<file path="src/rtl/pe_stream_checker.sv">
// Golden-vs-DUT stream checker for the interpolation-filter PE benches: golden FIFO,
// lane-wise compare, watchdog and PASS/FAIL end-of-test FSM. Optional PE_CHECK_FIRST_ERR_EN.

module pe_lane_cmp #(
  parameter int DW = 17
) (
  input  logic [DW-1:0] a,
  input  logic [DW-1:0] b,
  output logic          ne
);
  assign ne = (a != b);
endmodule


</file>
<file path="config.mk">
export PLATFORM = ihp-sg13g2
export DESIGN_NAME = pe_lane_cmp
export DESIGN_NICKNAME = d
export VERILOG_FILES = /design/src/rtl/pe_stream_checker.sv
export SDC_FILE = /design/constraint.sdc
export NUM_CORES = 1
export LEC_CHECK = 0
export BUFFER_PORTS_ARGS = -buffer_cell sg13g2_buf_2
export CELL_PAD_IN_SITES_DETAIL_PLACEMENT = 2
export CELL_PAD_IN_SITES_GLOBAL_PLACEMENT = 2
export CORE_AREA = 18 18 81 84
export DETAILED_ROUTE_END_ITERATION = 10
export DIE_AREA = 0 0 99 102
export PLACE_DENSITY_LB_ADDON = 0.1
export REMOVE_ABC_BUFFERS = 1
export SLEW_MARGIN = 30
export SYNTH_ARGS = -nofsm -noshare
export SYNTH_HDL_FRONTEND = slang
export SYNTH_SLANG_ARGS = --single-unit
</file>
<file path="constraint.sdc">
create_clock -name vclk -period 1.38
set_clock_uncertainty 0.1 [all_clocks]
set_input_delay 0.069 -clock vclk [all_inputs]
set_output_delay 0.069 -clock vclk [all_outputs]
set_load 0.03 [all_outputs]
</file>
<file path="ihp-sg13g2_excerpts/config.mk">
# Some lines of ihp-sg13g2/config.mk
# A value set with ?= is a default, which the design's own settings replace.
export DONT_USE_CELLS += \
sg13g2_lgcp_1 \
sg13g2_sighold \
sg13g2_slgcp_1 \
sg13g2_dfrbp_2
export IO_PLACER_V ?= Metal2
export IO_PLACER_H ?= Metal3
export MIN_ROUTING_LAYER    ?= Metal2
export MAX_ROUTING_LAYER    ?= Metal5
</file>
<file path="ihp-sg13g2_excerpts/tech.lef">
# Some lines of ihp-sg13g2/lef/sg13g2_tech.lef
LAYER Metal2
  TYPE ROUTING ;
  DIRECTION VERTICAL ;
  PITCH 0.48 ;
  WIDTH 0.20 ;
END Metal2
LAYER Metal3
  TYPE ROUTING ;
  DIRECTION HORIZONTAL ;
  PITCH 0.42 ;
  WIDTH 0.20 ;
END Metal3
LAYER Metal4
  TYPE ROUTING ;
  DIRECTION VERTICAL ;
  PITCH 0.48 ;
  WIDTH 0.20 ;
END Metal4
LAYER Metal5
  TYPE ROUTING ;
  DIRECTION HORIZONTAL ;
  PITCH 0.42 ;
  WIDTH 0.20 ;
END Metal5
# Some lines of ihp-sg13g2/lef/sg13g2_stdcell.lef
SITE CoreSite
  CLASS CORE ;
  SIZE 0.48 BY 3.78 ;
END CoreSite
</file>
<file path="ihp-sg13g2_excerpts/setRC.tcl">
# Some lines of ihp-sg13g2/setRC.tcl
# Resistance in kohm and capacitance in pF, per um of wire. Final timing uses extracted values instead.
set_layer_rc -layer Metal2 -resistance 2.53519E-03 -capacitance 1.69121E-04
set_layer_rc -layer Metal3 -resistance 1.54329E-03 -capacitance 1.82832E-04
set_layer_rc -layer Metal4 -resistance 6.31424E-04 -capacitance 1.66454E-04
set_layer_rc -layer Metal5 -resistance 6.84051E-04 -capacitance 8.57431E-05
set_wire_rc -signal -resistance 2.07259E-03 -capacitance 1.73072E-04
set_wire_rc -clock -resistance 2.48603E-03 -capacitance 1.44812E-04
</file>
<file path="ihp-sg13g2_excerpts/cells.lib">
/* Parts of the Liberty data used for synthesis and timing (excerpt, values as in the source).
   Cells: for some kinds of gate, the type with the most total area after synthesis (run 1). Some
   cells of the worst setup path after layout (run 1) are included. Some of that path's arcs have
   their delay table, with only the index points near the path's slews and loads. Of an arc's
   conditions, only those that set its delay on the path are kept. Further tables are examples, with
   their first few index points only. Other cells, attributes and tables are omitted. */
/* ihp-sg13g2/lib/sg13g2_stdcell_typ_1p20V_25C.lib */
library (sg13g2_stdcell_typ_1p20V_25C) {
  delay_model : table_lookup;
  capacitive_load_unit (1,pf);
  leakage_power_unit : "1pW";
  time_unit : "1ns";
  voltage_unit : "1V";
  nom_temperature : 25;
  nom_voltage : 1.2;
  operating_conditions (sg13g2_stdcell_typ_1p20V_25C) {
    process : 1;
    temperature : 25;
    voltage : 1.2;
  }
  power_lut_template (POWER_7x7ds1) {
    variable_1 : input_transition_time;
    variable_2 : total_output_net_capacitance;
  }
  lu_table_template (TIMING_DELAY_7x7ds1) {
    variable_1 : input_net_transition;
    variable_2 : total_output_net_capacitance;
  }
  cell (sg13g2_buf_2) {
    area : 9.072;
    pin (X) {
      direction : "output";
      function : "A";
      timing () {
        related_pin : "A";
        timing_sense : positive_unate;
        timing_type : combinational;
        cell_rise (TIMING_DELAY_7x7ds1) {
          index_1 ("0.0186, 0.0966");
          index_2 ("0.001, 0.0468, 0.078");
          values ( \
            "0.0560683, 0.126202, 0.169967", \
            "0.0935084, 0.164723, 0.20844" \
          );
        }
        cell_fall (TIMING_DELAY_7x7ds1) {
          index_1 ("0.0966, 0.174, 0.3294");
          index_2 ("0.001, 0.0468");
          values ( \
            "0.0973287, 0.160149", \
            "0.121182, 0.185907", \
            "0.154834, 0.224317" \
          );
        }
      }
    }
    pin (A) {
      direction : "input";
      capacitance : 0.00261926;
      rise_capacitance : 0.002663;
      fall_capacitance : 0.00257552;
    }
  }
  cell (sg13g2_nand4_1) {
    area : 10.8864;
    cell_leakage_power : 91.5718;
    pin (Y) {
      direction : "output";
      function : "!(A*B*C*D)";
      timing () {
        related_pin : "D";
        timing_sense : negative_unate;
        timing_type : combinational;
        cell_fall (TIMING_DELAY_7x7ds1) {
          index_1 ("0.0186, 0.0966, 0.174, 0.3294");
          index_2 ("0.001, 0.0234");
          values ( \
            "0.0829563, 0.26089", \
            "0.108794, 0.289985", \
            "0.1265, 0.313436", \
            "0.15249, 0.354015" \
          );
        }
      }
      internal_power () {
        related_pin : "D";
        rise_power (POWER_7x7ds1) {
          index_1 ("0.0186, 0.0966");
          index_2 ("0.001, 0.0234");
          values ( \
            "0.00263713, 0.00259477", \
            "0.00240867, 0.00250077" \
          );
        }
      }
    }
    pin (A) {
      direction : "input";
      capacitance : 0.00287103;
      rise_capacitance : 0.00290247;
      fall_capacitance : 0.00283958;
    }
    pin (B) {
      direction : "input";
      capacitance : 0.00301034;
      rise_capacitance : 0.00310698;
      fall_capacitance : 0.00291369;
    }
    pin (C) {
      direction : "input";
      capacitance : 0.00302907;
      rise_capacitance : 0.00313842;
      fall_capacitance : 0.00291972;
    }
    pin (D) {
      direction : "input";
      capacitance : 0.00299934;
      rise_capacitance : 0.00312127;
      fall_capacitance : 0.00287742;
    }
  }
  cell (sg13g2_nor3_1) {
    area : 9.072;
    pin (Y) {
      direction : "output";
      function : "!(A+B+C)";
      timing () {
        related_pin : "C";
        timing_sense : negative_unate;
        timing_type : combinational;
        cell_rise (TIMING_DELAY_7x7ds1) {
          index_1 ("0.0966, 0.174, 0.3294");
          index_2 ("0.001, 0.0234");
          values ( \
            "0.079928, 0.28532", \
            "0.0963977, 0.315647", \
            "0.11943, 0.375461" \
          );
        }
      }
    }
    pin (A) {
      direction : "input";
      capacitance : 0.00301098;
      rise_capacitance : 0.00297013;
      fall_capacitance : 0.00305182;
    }
    pin (B) {
      direction : "input";
      capacitance : 0.00302226;
      rise_capacitance : 0.00301265;
      fall_capacitance : 0.00303188;
    }
    pin (C) {
      direction : "input";
      capacitance : 0.00289876;
      rise_capacitance : 0.00297618;
      fall_capacitance : 0.00282134;
    }
  }
  cell (sg13g2_nor4_1) {
    area : 10.8864;
    cell_leakage_power : 99.7618;
    pin (Y) {
      direction : "output";
      function : "!(A+B+C+D)";
    }
    pin (A) {
      direction : "input";
      capacitance : 0.00298675;
      rise_capacitance : 0.0029524;
      fall_capacitance : 0.00302109;
    }
    pin (B) {
      direction : "input";
      capacitance : 0.003003;
      rise_capacitance : 0.00299387;
      fall_capacitance : 0.00301212;
    }
    pin (C) {
      direction : "input";
      capacitance : 0.00297233;
      rise_capacitance : 0.00298617;
      fall_capacitance : 0.00295848;
    }
    pin (D) {
      direction : "input";
      capacitance : 0.00283259;
      rise_capacitance : 0.00292446;
      fall_capacitance : 0.00274073;
    }
  }
  cell (sg13g2_xnor2_1) {
    area : 14.5152;
    cell_leakage_power : 194.767;
    pin (Y) {
      direction : "output";
      function : "!(A^B)";
      timing () {
        related_pin : "A";
        timing_sense : positive_unate;
        timing_type : combinational;
        when : "B";
        cell_rise (TIMING_DELAY_7x7ds1) {
          index_1 ("0.0186, 0.0966");
          index_2 ("0.001, 0.0234");
          values ( \
            "0.0729248, 0.140903", \
            "0.10391, 0.172873" \
          );
        }
      }
      internal_power () {
        related_pin : "B";
        rise_power (POWER_7x7ds1) {
          index_1 ("0.0186, 0.0966");
          index_2 ("0.001, 0.0234");
          values ( \
            "0.00795466, 0.0079216", \
            "0.00761747, 0.00777512" \
          );
        }
      }
    }
    pin (A) {
      direction : "input";
      capacitance : 0.00562179;
      rise_capacitance : 0.00565498;
      fall_capacitance : 0.0055886;
    }
    pin (B) {
      direction : "input";
      capacitance : 0.00508831;
      rise_capacitance : 0.00510961;
      fall_capacitance : 0.00506701;
    }
  }
}
</file>
**Yosys cells after proc, flatten, opt, wreduce, memory -nomap -nowiden**

Index checks and enable logic that the tools add are counted.

- Equality and inequality tests: 1

Operators by type and width:

| operator | number |
|---|---|
| 17-bit inequality test | 1 |

- Bits of input ports: 34
- Register bits after elaboration: 0
- Word-level logic and storage cells: 1
- Output and inout bits: 1

**Depth between registers and ports, before layout**

Gate-level depths: netlist (run 1).

- Word-level depth: 1
- Depth in mapped cells: 4
- Depth with buffers taken out: 4

**Least setup slack after synthesis (run 1)**

No wires, ideal clock.

- Kind: input port to output port
- Start: input a[5]
- End: output ne
- Buffers on the path: 0
- Required time: 1.211 ns
- Setup slack: 0.511 ns
- Arrival time: 0.700 ns
- Stages: 4
- Cell sequence: xnor2_1 nand4_1 nor3_1 nand4_1

- Longest elaborated chain between the ends: 1

Ends and longest elaborated chain:

| element | line | source |
|---|---|---|
| start: declaration | 7 | `input logic [DW-1:0] a,` |
| 17-bit inequality test | 11 | `assign ne = (a != b);` |
| end: declaration | 9 | `output logic ne` |

Every way passes these cells.

**Worst setup path in the final report (run 1)**

- Start: input b[11]
- End: output ne

- Longest elaborated chain between the ends: 1

Ends and longest elaborated chain:

| element | line | source |
|---|---|---|
| start: declaration | 8 | `input logic [DW-1:0] b,` |
| 17-bit inequality test | 11 |  |

Every way passes these cells.

**Cells and area after synthesis (run 1), for the excerpt's cell types**

Cells by type:

| cell | number | area (um^2) |
|---|---|---|
| xnor2_1 | 13 | 188.7 |
| nand4_1 | 3 | 32.7 |
| nor4_1 | 1 | 10.9 |
| nor3_1 | 1 | 9.1 |
| types not in the excerpt (2) | 5 | 67.1 |
| total | 23 | 308.4 |

**Slew, load and delay along the final worst setup path (run 1)**

With extracted wires. A load is pins plus wire; the timer also models wire resistance, so a delay can differ from the table's value at that load.

- Kind: input port to output port
- Input arrival: 0.0690 ns

Arc by arc:

| cell | pins | edge in and out | wire delay to the input (ns) | input transition (ns) | fanout | load (pF) | cell delay (ns) | output arrival (ns) |
|---|---|---|---|---|---|---|---|---|
| buf_2 | A->X | rise->rise | 0.0001 | 0.0001 | 1 | 0.0068 | 0.0561 | 0.1252 |
| xnor2_1 | A->Y | rise->rise | 0.0000 | 0.0248 | 1 | 0.0047 | 0.0866 | 0.2118 |
| nand4_1 | D->Y | rise->fall | 0.0000 | 0.0675 | 1 | 0.0070 | 0.1472 | 0.3591 |
| nor3_1 | C->Y | fall->rise | 0.0001 | 0.1147 | 1 | 0.0070 | 0.1394 | 0.4986 |
| nand4_1 | D->Y | rise->fall | 0.0001 | 0.1326 | 1 | 0.0046 | 0.1466 | 0.6453 |
| buf_2 | A->X | fall->fall | 0.0000 | 0.1012 | 1 | 0.0342 | 0.1440 | 0.7893 |

- Arrival time: 0.7898 ns
- Required time: 1.2110 ns
- Setup slack: 0.4212 ns

==> results of run 1 <==
[worst max-delay path, cell delays in order]
cell and delay [ns]:
buf_2 0.06, xnor2_1 0.09, nand4_1 0.15, nor3_1 0.14, nand4_1 0.15, buf_2 0.14
[per-layer routing]
| layer | GRT usage, % | part of all wire, % | vias up |
|---|---|---|---|
| Metal3 | 4.20 | 58 | 0 |
| Metal4 | 0 | 0 | 0 |
| Metal2 | 4.00 | 42 | 101 |
| Metal1 | - | - | 149 |
| Metal5 | 0 | 0 | - |
[Yosys cell counts]
cell type / instances / share of area (%)
nand3_1: 1 / 2.9
xnor2_1: 13 / 61
nor4_1: 1 / 3.5
xor2_1: 4 / 19
nand4_1: 3 / 11
nor3_1: 1 / 2.9
[power by group through the flow]
stage	Clock, uW	Sequential (uW)	Combinational [uW]
floorplan	0	0	23.8
global placement	0	0	62.7
detailed placement	0	0	62.1
CTS	0	0	62.5
global route	0	0	68.2
[stage by stage]
stage | utilization [%] | instance area, sq um | std cells | hold slack, ns
2_1_floorplan | - | 308 | 23 | 0.201
3_3_place_gp | 15.6 | 626 | 58 | 0.322
3_5_place_dp | 15.6 | 626 | 58 | 0.313
4_1_cts | 15.6 | 626 | 58 | 0.317
5_1_grt | 15.6 | 626 | 58 | 0.340
6_report | 15.6 | 626 | 58 | 0.316
[area by class of cell]
class                      instances  area (sq um)
fill                             326          3380
multi-input combinational         23           308
timing repair buffer              35           318
[how the worst max path moves through the flow]
stage,to,cells past startpoint,slack [ns]
after CTS,ne,6,0.37
after global placement,ne,6,0.43
final,ne,6,0.42
after detailed placement,ne,6,0.37
after floorplan,ne,4,0.51
after global routing,ne,6,0.28
[cell usage in the layout, fill, tap and decap left out]
master   instances
buf_2           35
nand3_1          1
nand4_1          3
nor3_1           1
nor4_1           1
xnor2_1         13
xor2_1           4
[logic make-up (layout without fill, tap and decap cells)]
group,after synthesis,count (layout),share of synthesized area [%]
and+or+nand+nor,6,6,20.0
xor gates and xnor gates,17,17,80.0
buffers and inverters,0,35,0
==> results by group, run 1 <==
Power
  – Logic pwr share: between 90% and 100%
  – Comb. pwr: roughly 62 uW
  – Seq. pwr: 0 uW
  – Seq pwr share: 0%
  – Pwr/cell area: between 90 and 100 nW/um^2
  – Worst vdd ir: 0.294 mV
  – Tot Pwr: approximately 62 uW
  – Pint: 41.4 uW
  – Sw Share: 32.8%
  – Lkg Pwr: 0.209 uW
  – Top pwr grp: combinational cells
  – Switching power total: around 20 uW

Global route
  – Vias in the first global route: 320
  – Overall routing resource usage: roughly 2.1%
  – Pin count of the biggest net entering global routing: 2
  – First-pass GRT wire length: 2.28 mm
  – Initial antenna violation count: 0
  – Gr ovfl total: 0

Die
  – Row count: 17
  – # IOs: 35
  – Die ar.: about 10000 sq um
  – DIE WIDTH: approximately 99 um
  – Core Region: roughly 4000 sq um
  – # Taps: 0
  – Initial Util: 7.69%
  – Chip height: a little over 100 um

Route
  – DRC Markers: 0
  – Total number of vias: 250
  – Drt wl/cell: about 27 um
  – Metal3 wire len: around 900 um
  – Starting DRT DRC Count: 11
  – Routed wl Metal4: 0 um
  – First-pass DRT Iterations: 3
  – Routed length on Metal2: roughly 660 um
  – Post-Route WL: between 1.5 and 2 mm
  – Final ANT Viol Nets: 0
  – Vias/cell: 4.31

Worst hold path
  – Hold Crit Class: input port to primary output
  – Hold path cells: 4
  – Hold Path End: ne
  – Hold Path Origin: b[12]

Timing
  – Worst setup margin: ~0.42 ns
  – Fmax: approximately 1.0 GHz
  – Unrepaired setup endpoints after global routing: no
  – Slew Viols, Final: 0
  – TNS Setup: 0 ns
  – Max-fanout violation count: 0
  – Crit path time final: about 0.96 ns
  – Relative slew slack: a little over nine tenths
  – Final Hold Fails: 0
  – Measured slew at the worst slew-check pin: 0.133 ns
  – Final setup viols: 0
  – Period utilisation layout: 69.5%

Critical path
  – WS Path Type: input port to primary output
  – Startpoint class of the critical path: input port
  – CP Max Fanout: 1
  – WP data required: roughly 1.2 ns
  – Crit. End Element: primary output
  – Worst setup path startpoint: b[11]
  – CP Data Arrival Time: approximately 0.8 ns

Synthesis
  – Mapped Area: around 300 sq um
  – Cells after synthesis: 23
  – Synth warn: 0
  – Seq/Total Area, Yosys: 0%
  – Average instance area after synthesis: 13.4 sq um
  – Unique masters post-synth: 6

Clock network
  – Setup Buffers After CTS: 0
  – Post-CTS Hold Buffers: 0
  – Post-cts sizing count: 0

Finish
  – Area delta synth->final: 103%
  – # clk buffers: 0
  – Sequential cell area: 0 sq um
  – Layout Nets: 94
  – Diodes inserted: 0
  – Share of cells above drive strength 1: 60.3%
  – Seq Cell Count: 0

Placement
  – PortBufs: 35
  – Dpl ws: 0.371 ns
  – RD Place Congestion: approximately 0.56

Job
  – Max-Cap Viols: 0

Run status
  – Status: completed
Note: power is estimated with default switching activity, not from simulation.
==> inputs of run 2 (changes only) <==
--- a/config.mk
+++ b/config.mk
@@ -5,6 +5,7 @@
 export SDC_FILE = /design/constraint.sdc
 export NUM_CORES = 1
 export LEC_CHECK = 0
+export ABC_AREA = 1
 export BUFFER_PORTS_ARGS = -buffer_cell sg13g2_buf_2
 export CELL_PAD_IN_SITES_DETAIL_PLACEMENT = 2
 export CELL_PAD_IN_SITES_GLOBAL_PLACEMENT = 2
==> constraint.sdc (replaced) <==
create_clock -name vclk -period 0.9
set_clock_uncertainty 0.1 [all_clocks]
set_input_delay 0.045 -clock vclk [all_inputs]
set_output_delay 0.045 -clock vclk [all_outputs]
set_load 0.03 [all_outputs]
==> run 2 against run 1 <==
Cell count rose by 34%. Sequential share of layout area did not move. Worst setup slack got worse by 0.27 ns. Largest power group unchanged. Clock-buffer cell count did not move. Die area did not move. Utilization rose by 3.0 points. Worst hold slack got worse by 0.0070 ns. Total power rose by 78%.
==> results by group, run 2 <==
Clock network
  – Post-CTS Hold Buffers: 0
  – Post-cts sizing count: 0
  – Setup Buffers After CTS: 0

Critical path
  – Critical Path, Cell by Cell: buf_2, inv_2, nand2_1, nand2_1, nor2_1, nand2_1, nor2_1, nand3_1, buf_2
  – WP data required: 0.75 ns
  – Worst Path Buf+Inv: 3
  – CP Max Fanout: 2
  – CP dominant cell by count: nand2_1
  – Crit. End Element: primary output
  – CP Data Arrival Time: ~0.61 ns
  – Crit-path slowest cell: buf_2
  – WS Path Type: input port to primary output
  – Startpoint class of the critical path: input port
  – Max incr delay on CP: 0.12 ns
  – CP top delay family: simple AND/OR/NAND/NOR gates

Finish
  – Sequential cell area: 0 sq um
  – Layout Nets: ~110
  – Diodes inserted: 0
  – Share of cells above drive strength 1: 57.7%
  – Area delta synth->final: 73.8%
  – # clk buffers: 0
  – Final core utilization: a little under a fifth
  – Post-route cell area: about 750 sq um
  – Most frequent cells in the layout: 35 x buf_2, 8 x nand2_1, 7 x xnor2_1, 7 x nor2_1
  – Seq Cell Count: 0
  – Commonest non-fill, non-tap cell in the layout: buf_2

Placement
  – RD Place Congestion: ~0.49
  – Dpl hpwl: approximately 1.6 mm
  – PortBufs: 35
  – Cell Area, Placed: 748 sq um

Global route
  – Vias in the first global route: about 400
  – GR Layer Usage Metal4: 0%
  – Pin count of the biggest net entering global routing: 3
  – Overall routing resource usage: between 2 and 2.5%
  – Metal3 usage: 4.38%
  – Metal2 usage: between 3 and 4%
  – Most crowded layer after global routing: Metal3
  – Gr ovfl total: 0
  – Initial antenna violation count: 0
  – First-pass GRT wire length: between 2 and 2.5 mm

Die
  – # Taps: 0
  – # IOs: 35
  – Initial Util: roughly 11%
  – Die ar.: 10100 sq um
  – Row count: 17
  – DIE WIDTH: around 99 um
  – Chip height: ~100 um
  – Core Region: about 4000 sq um

Power
  – Seq. pwr: 0 uW
  – Seq pwr share: 0%
  – Lkg Pwr: 0.201 uW
  – Logic pwr share: between 90 and 100%
  – Worst vdd ir: 0.568 mV
  – Sw Share: 38.1%
  – Comb. pwr: ~110 uW
  – Switching power total: 42.0 uW
  – Top pwr grp: combinational cells
  – Pint: about 68 uW
  – Pwr/cell area: 147 nW/um^2

Synthesis
  – Mapped Area: between 400 and 500 sq um
  – Cell with the most instances after synthesis: nand2_1
  – Cells after synthesis: between 40 and 50
  – Synth warn: 0
  – Synth area leaders: xnor2_1 24%, xor2_1 20%, nand2_1 14%, nor2_1 12%, inv_2 10%
  – Top cells by count, synth: 8 x nand2_1, 7 x nor2_1, 7 x xnor2_1
  – Average instance area after synthesis: roughly 10 sq um
  – Synth top area share: a little under a quarter
  – Unique masters post-synth: 9
  – Area leader, netlist: xnor2_1
  – Seq/Total Area, Yosys: 0%

Route
  – DRC Markers: 0
  – Starting DRT DRC Count: 5
  – Vias/cell: between 4 and 5
  – Drt wl/cell: approximately 21 um
  – Total number of vias: between 300 and 400
  – Post-Route WL: roughly 1.6 mm
  – First-pass DRT Iterations: 2
  – Final ANT Viol Nets: 0

Timing
  – Fmax: around 1.3 GHz
  – Slew Viols, Final: 0
  – Crit path time final: about 0.75 ns
  – Period utilisation layout: about 83%
  – Unrepaired setup endpoints after global routing: no
  – Max-fanout violation count: 0
  – Final Hold Fails: 0
  – Relative slew slack: 96.4%
  – Hold slack: between 0.3 and 0.4 ns
  – Final setup viols: 0
  – TNS Setup: 0 ns
  – Measured slew at the worst slew-check pin: around 0.090 ns

Job
  – Max-Cap Viols: 0

Run status
  – Status: completed

Worst hold path
  – Hold Crit Class: input port to primary output
run 2: cell types whose count changed in the layout (fill, tap and decap cells not counted), sizes merged:
cell    before  now
xor2         4    6
nand2        0   12
nand4        3    0
xnor2       13    7
nand3        1    3
nor2         0    7
nor4         1    0
inv          0    6
nand2b       0    1
run 2: final cells by class:
type | instances | area [sq um]
Fill cell | 333 | 3260
Multi-Input combinational cell | 37 | 386
Timing Repair Buffer | 35 | 318
Inverter | 6 | 43.5
run 2: final timing paths:
check                 startpoint  slack [ns]  end  depth (start not counted)
worst max-delay path       a[11]        0.15   ne                          9
worst min-delay path       b[12]        0.31   ne                          5
run 2: stage by stage:
step	total power [uW]	cells	worst slack [ns]
final	110	78	0.149
after detailed placement	111	78	0.128
after global placement	111	78	0.132
after CTS	112	78	0.125
after floorplan	47.3	43	0.227
after global routing	123	78	0.0606
run 2: power by group through the flow:
stage / sequential, uW / combinational, uW / clock (uW)
global placement: 0 / 111 / 0
floorplan: 0 / 47.3 / 0
CTS: 0 / 112 / 0
detailed placement: 0 / 111 / 0
global route: 0 / 123 / 0
run 2: logic make-up after synthesis:
family	synth area share, %
and+or+nand+nor	46.0
xor gates and xnor gates	43.9
buffers and inverters	10.1
run 2: metal layers:
| layer | wire length (um) | share of wire (%) |
|---|---|---|
| Metal4 | 0 | 0 |
| Metal5 | 0 | 0 |
| Metal3 | 957 | 59 |
| Metal2 | 676 | 41 |
==> inputs of run 3 (changes only) <==
==> constraint.sdc (replaced) <==
create_clock -name vclk -period 0.8
set_clock_uncertainty 0.1 [all_clocks]
set_input_delay 0.04 -clock vclk [all_inputs]
set_output_delay 0.04 -clock vclk [all_outputs]
set_load 0.03 [all_outputs]
==> run 3 against run 2 <==
Critical path depth unchanged. Global-route usage about the same. First-iteration DRC count decreased by 100%. Wire length unchanged. Non-clock buffer count unchanged. Total power increased by 14%. Combinational power increased by 14%. Utilization increased by 0.18 points. Worst hold slack got worse by 0.0070 ns. Die area unchanged. Largest cell class unchanged. Highest routed layer unchanged.
==> results by group, run 3 (same netlist as run 2, synthesis figures left out) <==
Timing
  – Slew Viols, Final: 0
  – Fmax: around 1.4 GHz
  – Final Hold Fails: 0
  – Worst setup margin: between 0.07 and 0.08 ns
  – TNS Setup: 0 ns
  – Final setup viols: 0
  – Max-fanout violation count: 0
  – Unrepaired setup endpoints after global routing: no
  – Relative slew slack: 96.1%
  – Measured slew at the worst slew-check pin: around 0.098 ns
  – Crit path time final: 0.726 ns
  – Period utilisation layout: between 90% and 100%

Placement
  – Dpl hpwl: about 1.6 mm
  – Placed instance count: between 70 and 80
  – RD Place Congestion: 0.489
  – Dpl ws: between 0.04 and 0.05 ns
  – Cell Area, Placed: approximately 750 sq um
  – PortBufs: 35

Global route
  – Gr ovfl total: 0
  – Pin count of the biggest net entering global routing: 3
  – First-pass GRT wire length: roughly 2.4 mm
  – Vias in the first global route: between 300 and 400
  – Initial antenna violation count: 0
  – Overall routing resource usage: slightly above 2%

Finish
  – Post-route cell area: 755 sq um
  – Most frequent cells in the layout: 35 x buf_2, 7 x xnor2_1, 7 x nand2_1
  – Seq Cell Count: 0
  – Layout Nets: between 100 and 150
  – Share of cells above drive strength 1: roughly three fifths
  – Sequential cell area: 0 sq um
  – Diodes inserted: 0
  – # clk buffers: 0
  – Commonest non-fill, non-tap cell in the layout: buf_2
  – FILL cells: 334
  – Area delta synth->final: 75.5%
  – Finished Layout Cells: ~80

Die
  – DIE WIDTH: roughly 100 um
  – Core Region: 4010 sq um
  – # IOs: 35
  – Die ar.: slightly above 10000 sq um
  – Row count: 17
  – Initial Util: around 11%
  – Chip height: 102 um
  – # Taps: 0

Power
  – Worst vdd ir: around 0.28 mV
  – Pwr/cell area: between 150 and 200 nW/um^2
  – Logic pwr share: between 90 and 100%
  – Switching power total: about 48 uW
  – Top pwr grp: combinational cells
  – Pint: around 77 uW
  – Seq. pwr: 0 uW
  – Lkg Pwr: 0.200 uW
  – Sw Share: between 30% and 40%
  – Seq pwr share: 0%
  – Comb. pwr: approximately 130 uW
  – Tot Pwr: 125 uW

Worst hold path
  – Hold path cells: 5
  – Hold Path Origin: b[12]
  – Hold Path End: ne
  – Hold Crit Class: input port to primary output

Job
  – Max-Cap Viols: 0

Route
  – Routed wl Metal4: 0 um
  – Total number of vias: 323
  – First-pass DRT Iterations: 1
  – Vias/cell: about 4.1
  – Final ANT Viol Nets: 0
  – DRC Markers: 0
  – Metal3 wire len: roughly 930 um
  – Starting DRT DRC Count: 0
  – Post-Route WL: 1.63 mm
  – Routed length on Metal2: about 700 um
  – Drt wl/cell: 20.9 um

Critical path
  – CP Data Arrival Time: roughly 0.59 ns
  – WP data required: approximately 0.66 ns
  – WS Path Type: input port to primary output
  – CP Max Fanout: 2
  – Crit. End Element: primary output
  – Startpoint class of the critical path: input port

Clock network
  – Post-CTS Hold Buffers: 0
  – Setup Buffers After CTS: 0

Run status
  – Status: completed
run 3: cell count changes in the layout (fill, tap and decap cells not counted):
| cell | change |
|---|---|
| nor2_2 | +1 |
| nand2_1 | -1 |
| nand2_2 | +1 |
| nor2_1 | -1 |
run 3: layout make-up:
class                           instances  area (sq um)  area share [%]
Multi-Input combinational cell         37           394            52.2
Timing Repair Buffer                   35           318            42.1
Inverter                                6          43.5            5.77
run 3: worst max-delay path, stage by stage:
cell and delay [ns]:
buf_2 0.07, inv_2 0.02, nand2_1 0.04, nand2_2 0.05
nor2_1 0.05, nand2_1 0.06, nor2_2 0.05, nand3_1 0.08
buf_2 0.12
run 3: worst max-delay path by stage:
stage	cells past startpoint	endpoint	slack, ns	from
6_report	9	ne	0.07	a[11]
3_5_place_dp	9	ne	0.04	a[11]
3_3_place_gp	9	ne	0.04	a[11]
5_1_grt	9	ne	0.0006	b[11]
4_1_cts	9	ne	0.04	a[11]
2_1_floorplan	5	ne	0.14	a[0]
run 3: per-layer routing:
metal   vias up  GRT usage, %  share of wire [%]
Metal1      197             -                  -
Metal2      126          3.90                 43
Metal3        0          4.27                 57
Metal4        0             0                  0
Metal5        -             0                  0
run 3: power groups by stage:
| stage | Combinational [uW] | Clock (uW) | Sequential [uW] |
|---|---|---|---|
| floorplan | 53.2 | 0 | 0 |
| global placement | 125 | 0 | 0 |
| detailed placement | 125 | 0 | 0 |
| CTS | 126 | 0 | 0 |
| global route | 140 | 0 | 0 |
run 3: stage by stage:
stage | utilization (%) | hold WS (ns)
final | 18.8 | 0.302
after global routing | 18.8 | 0.343
after CTS | 18.6 | 0.314
after detailed placement | 18.6 | 0.312
after global placement | 18.6 | 0.318
after floorplan | - | 0.192
run 3: what timing repair did:
item / in CTS / in global routing
hold endpoints to repair: 0 / 0
endpoints found under the setup margin: 0 / 1
resized for setup: 0 / 2
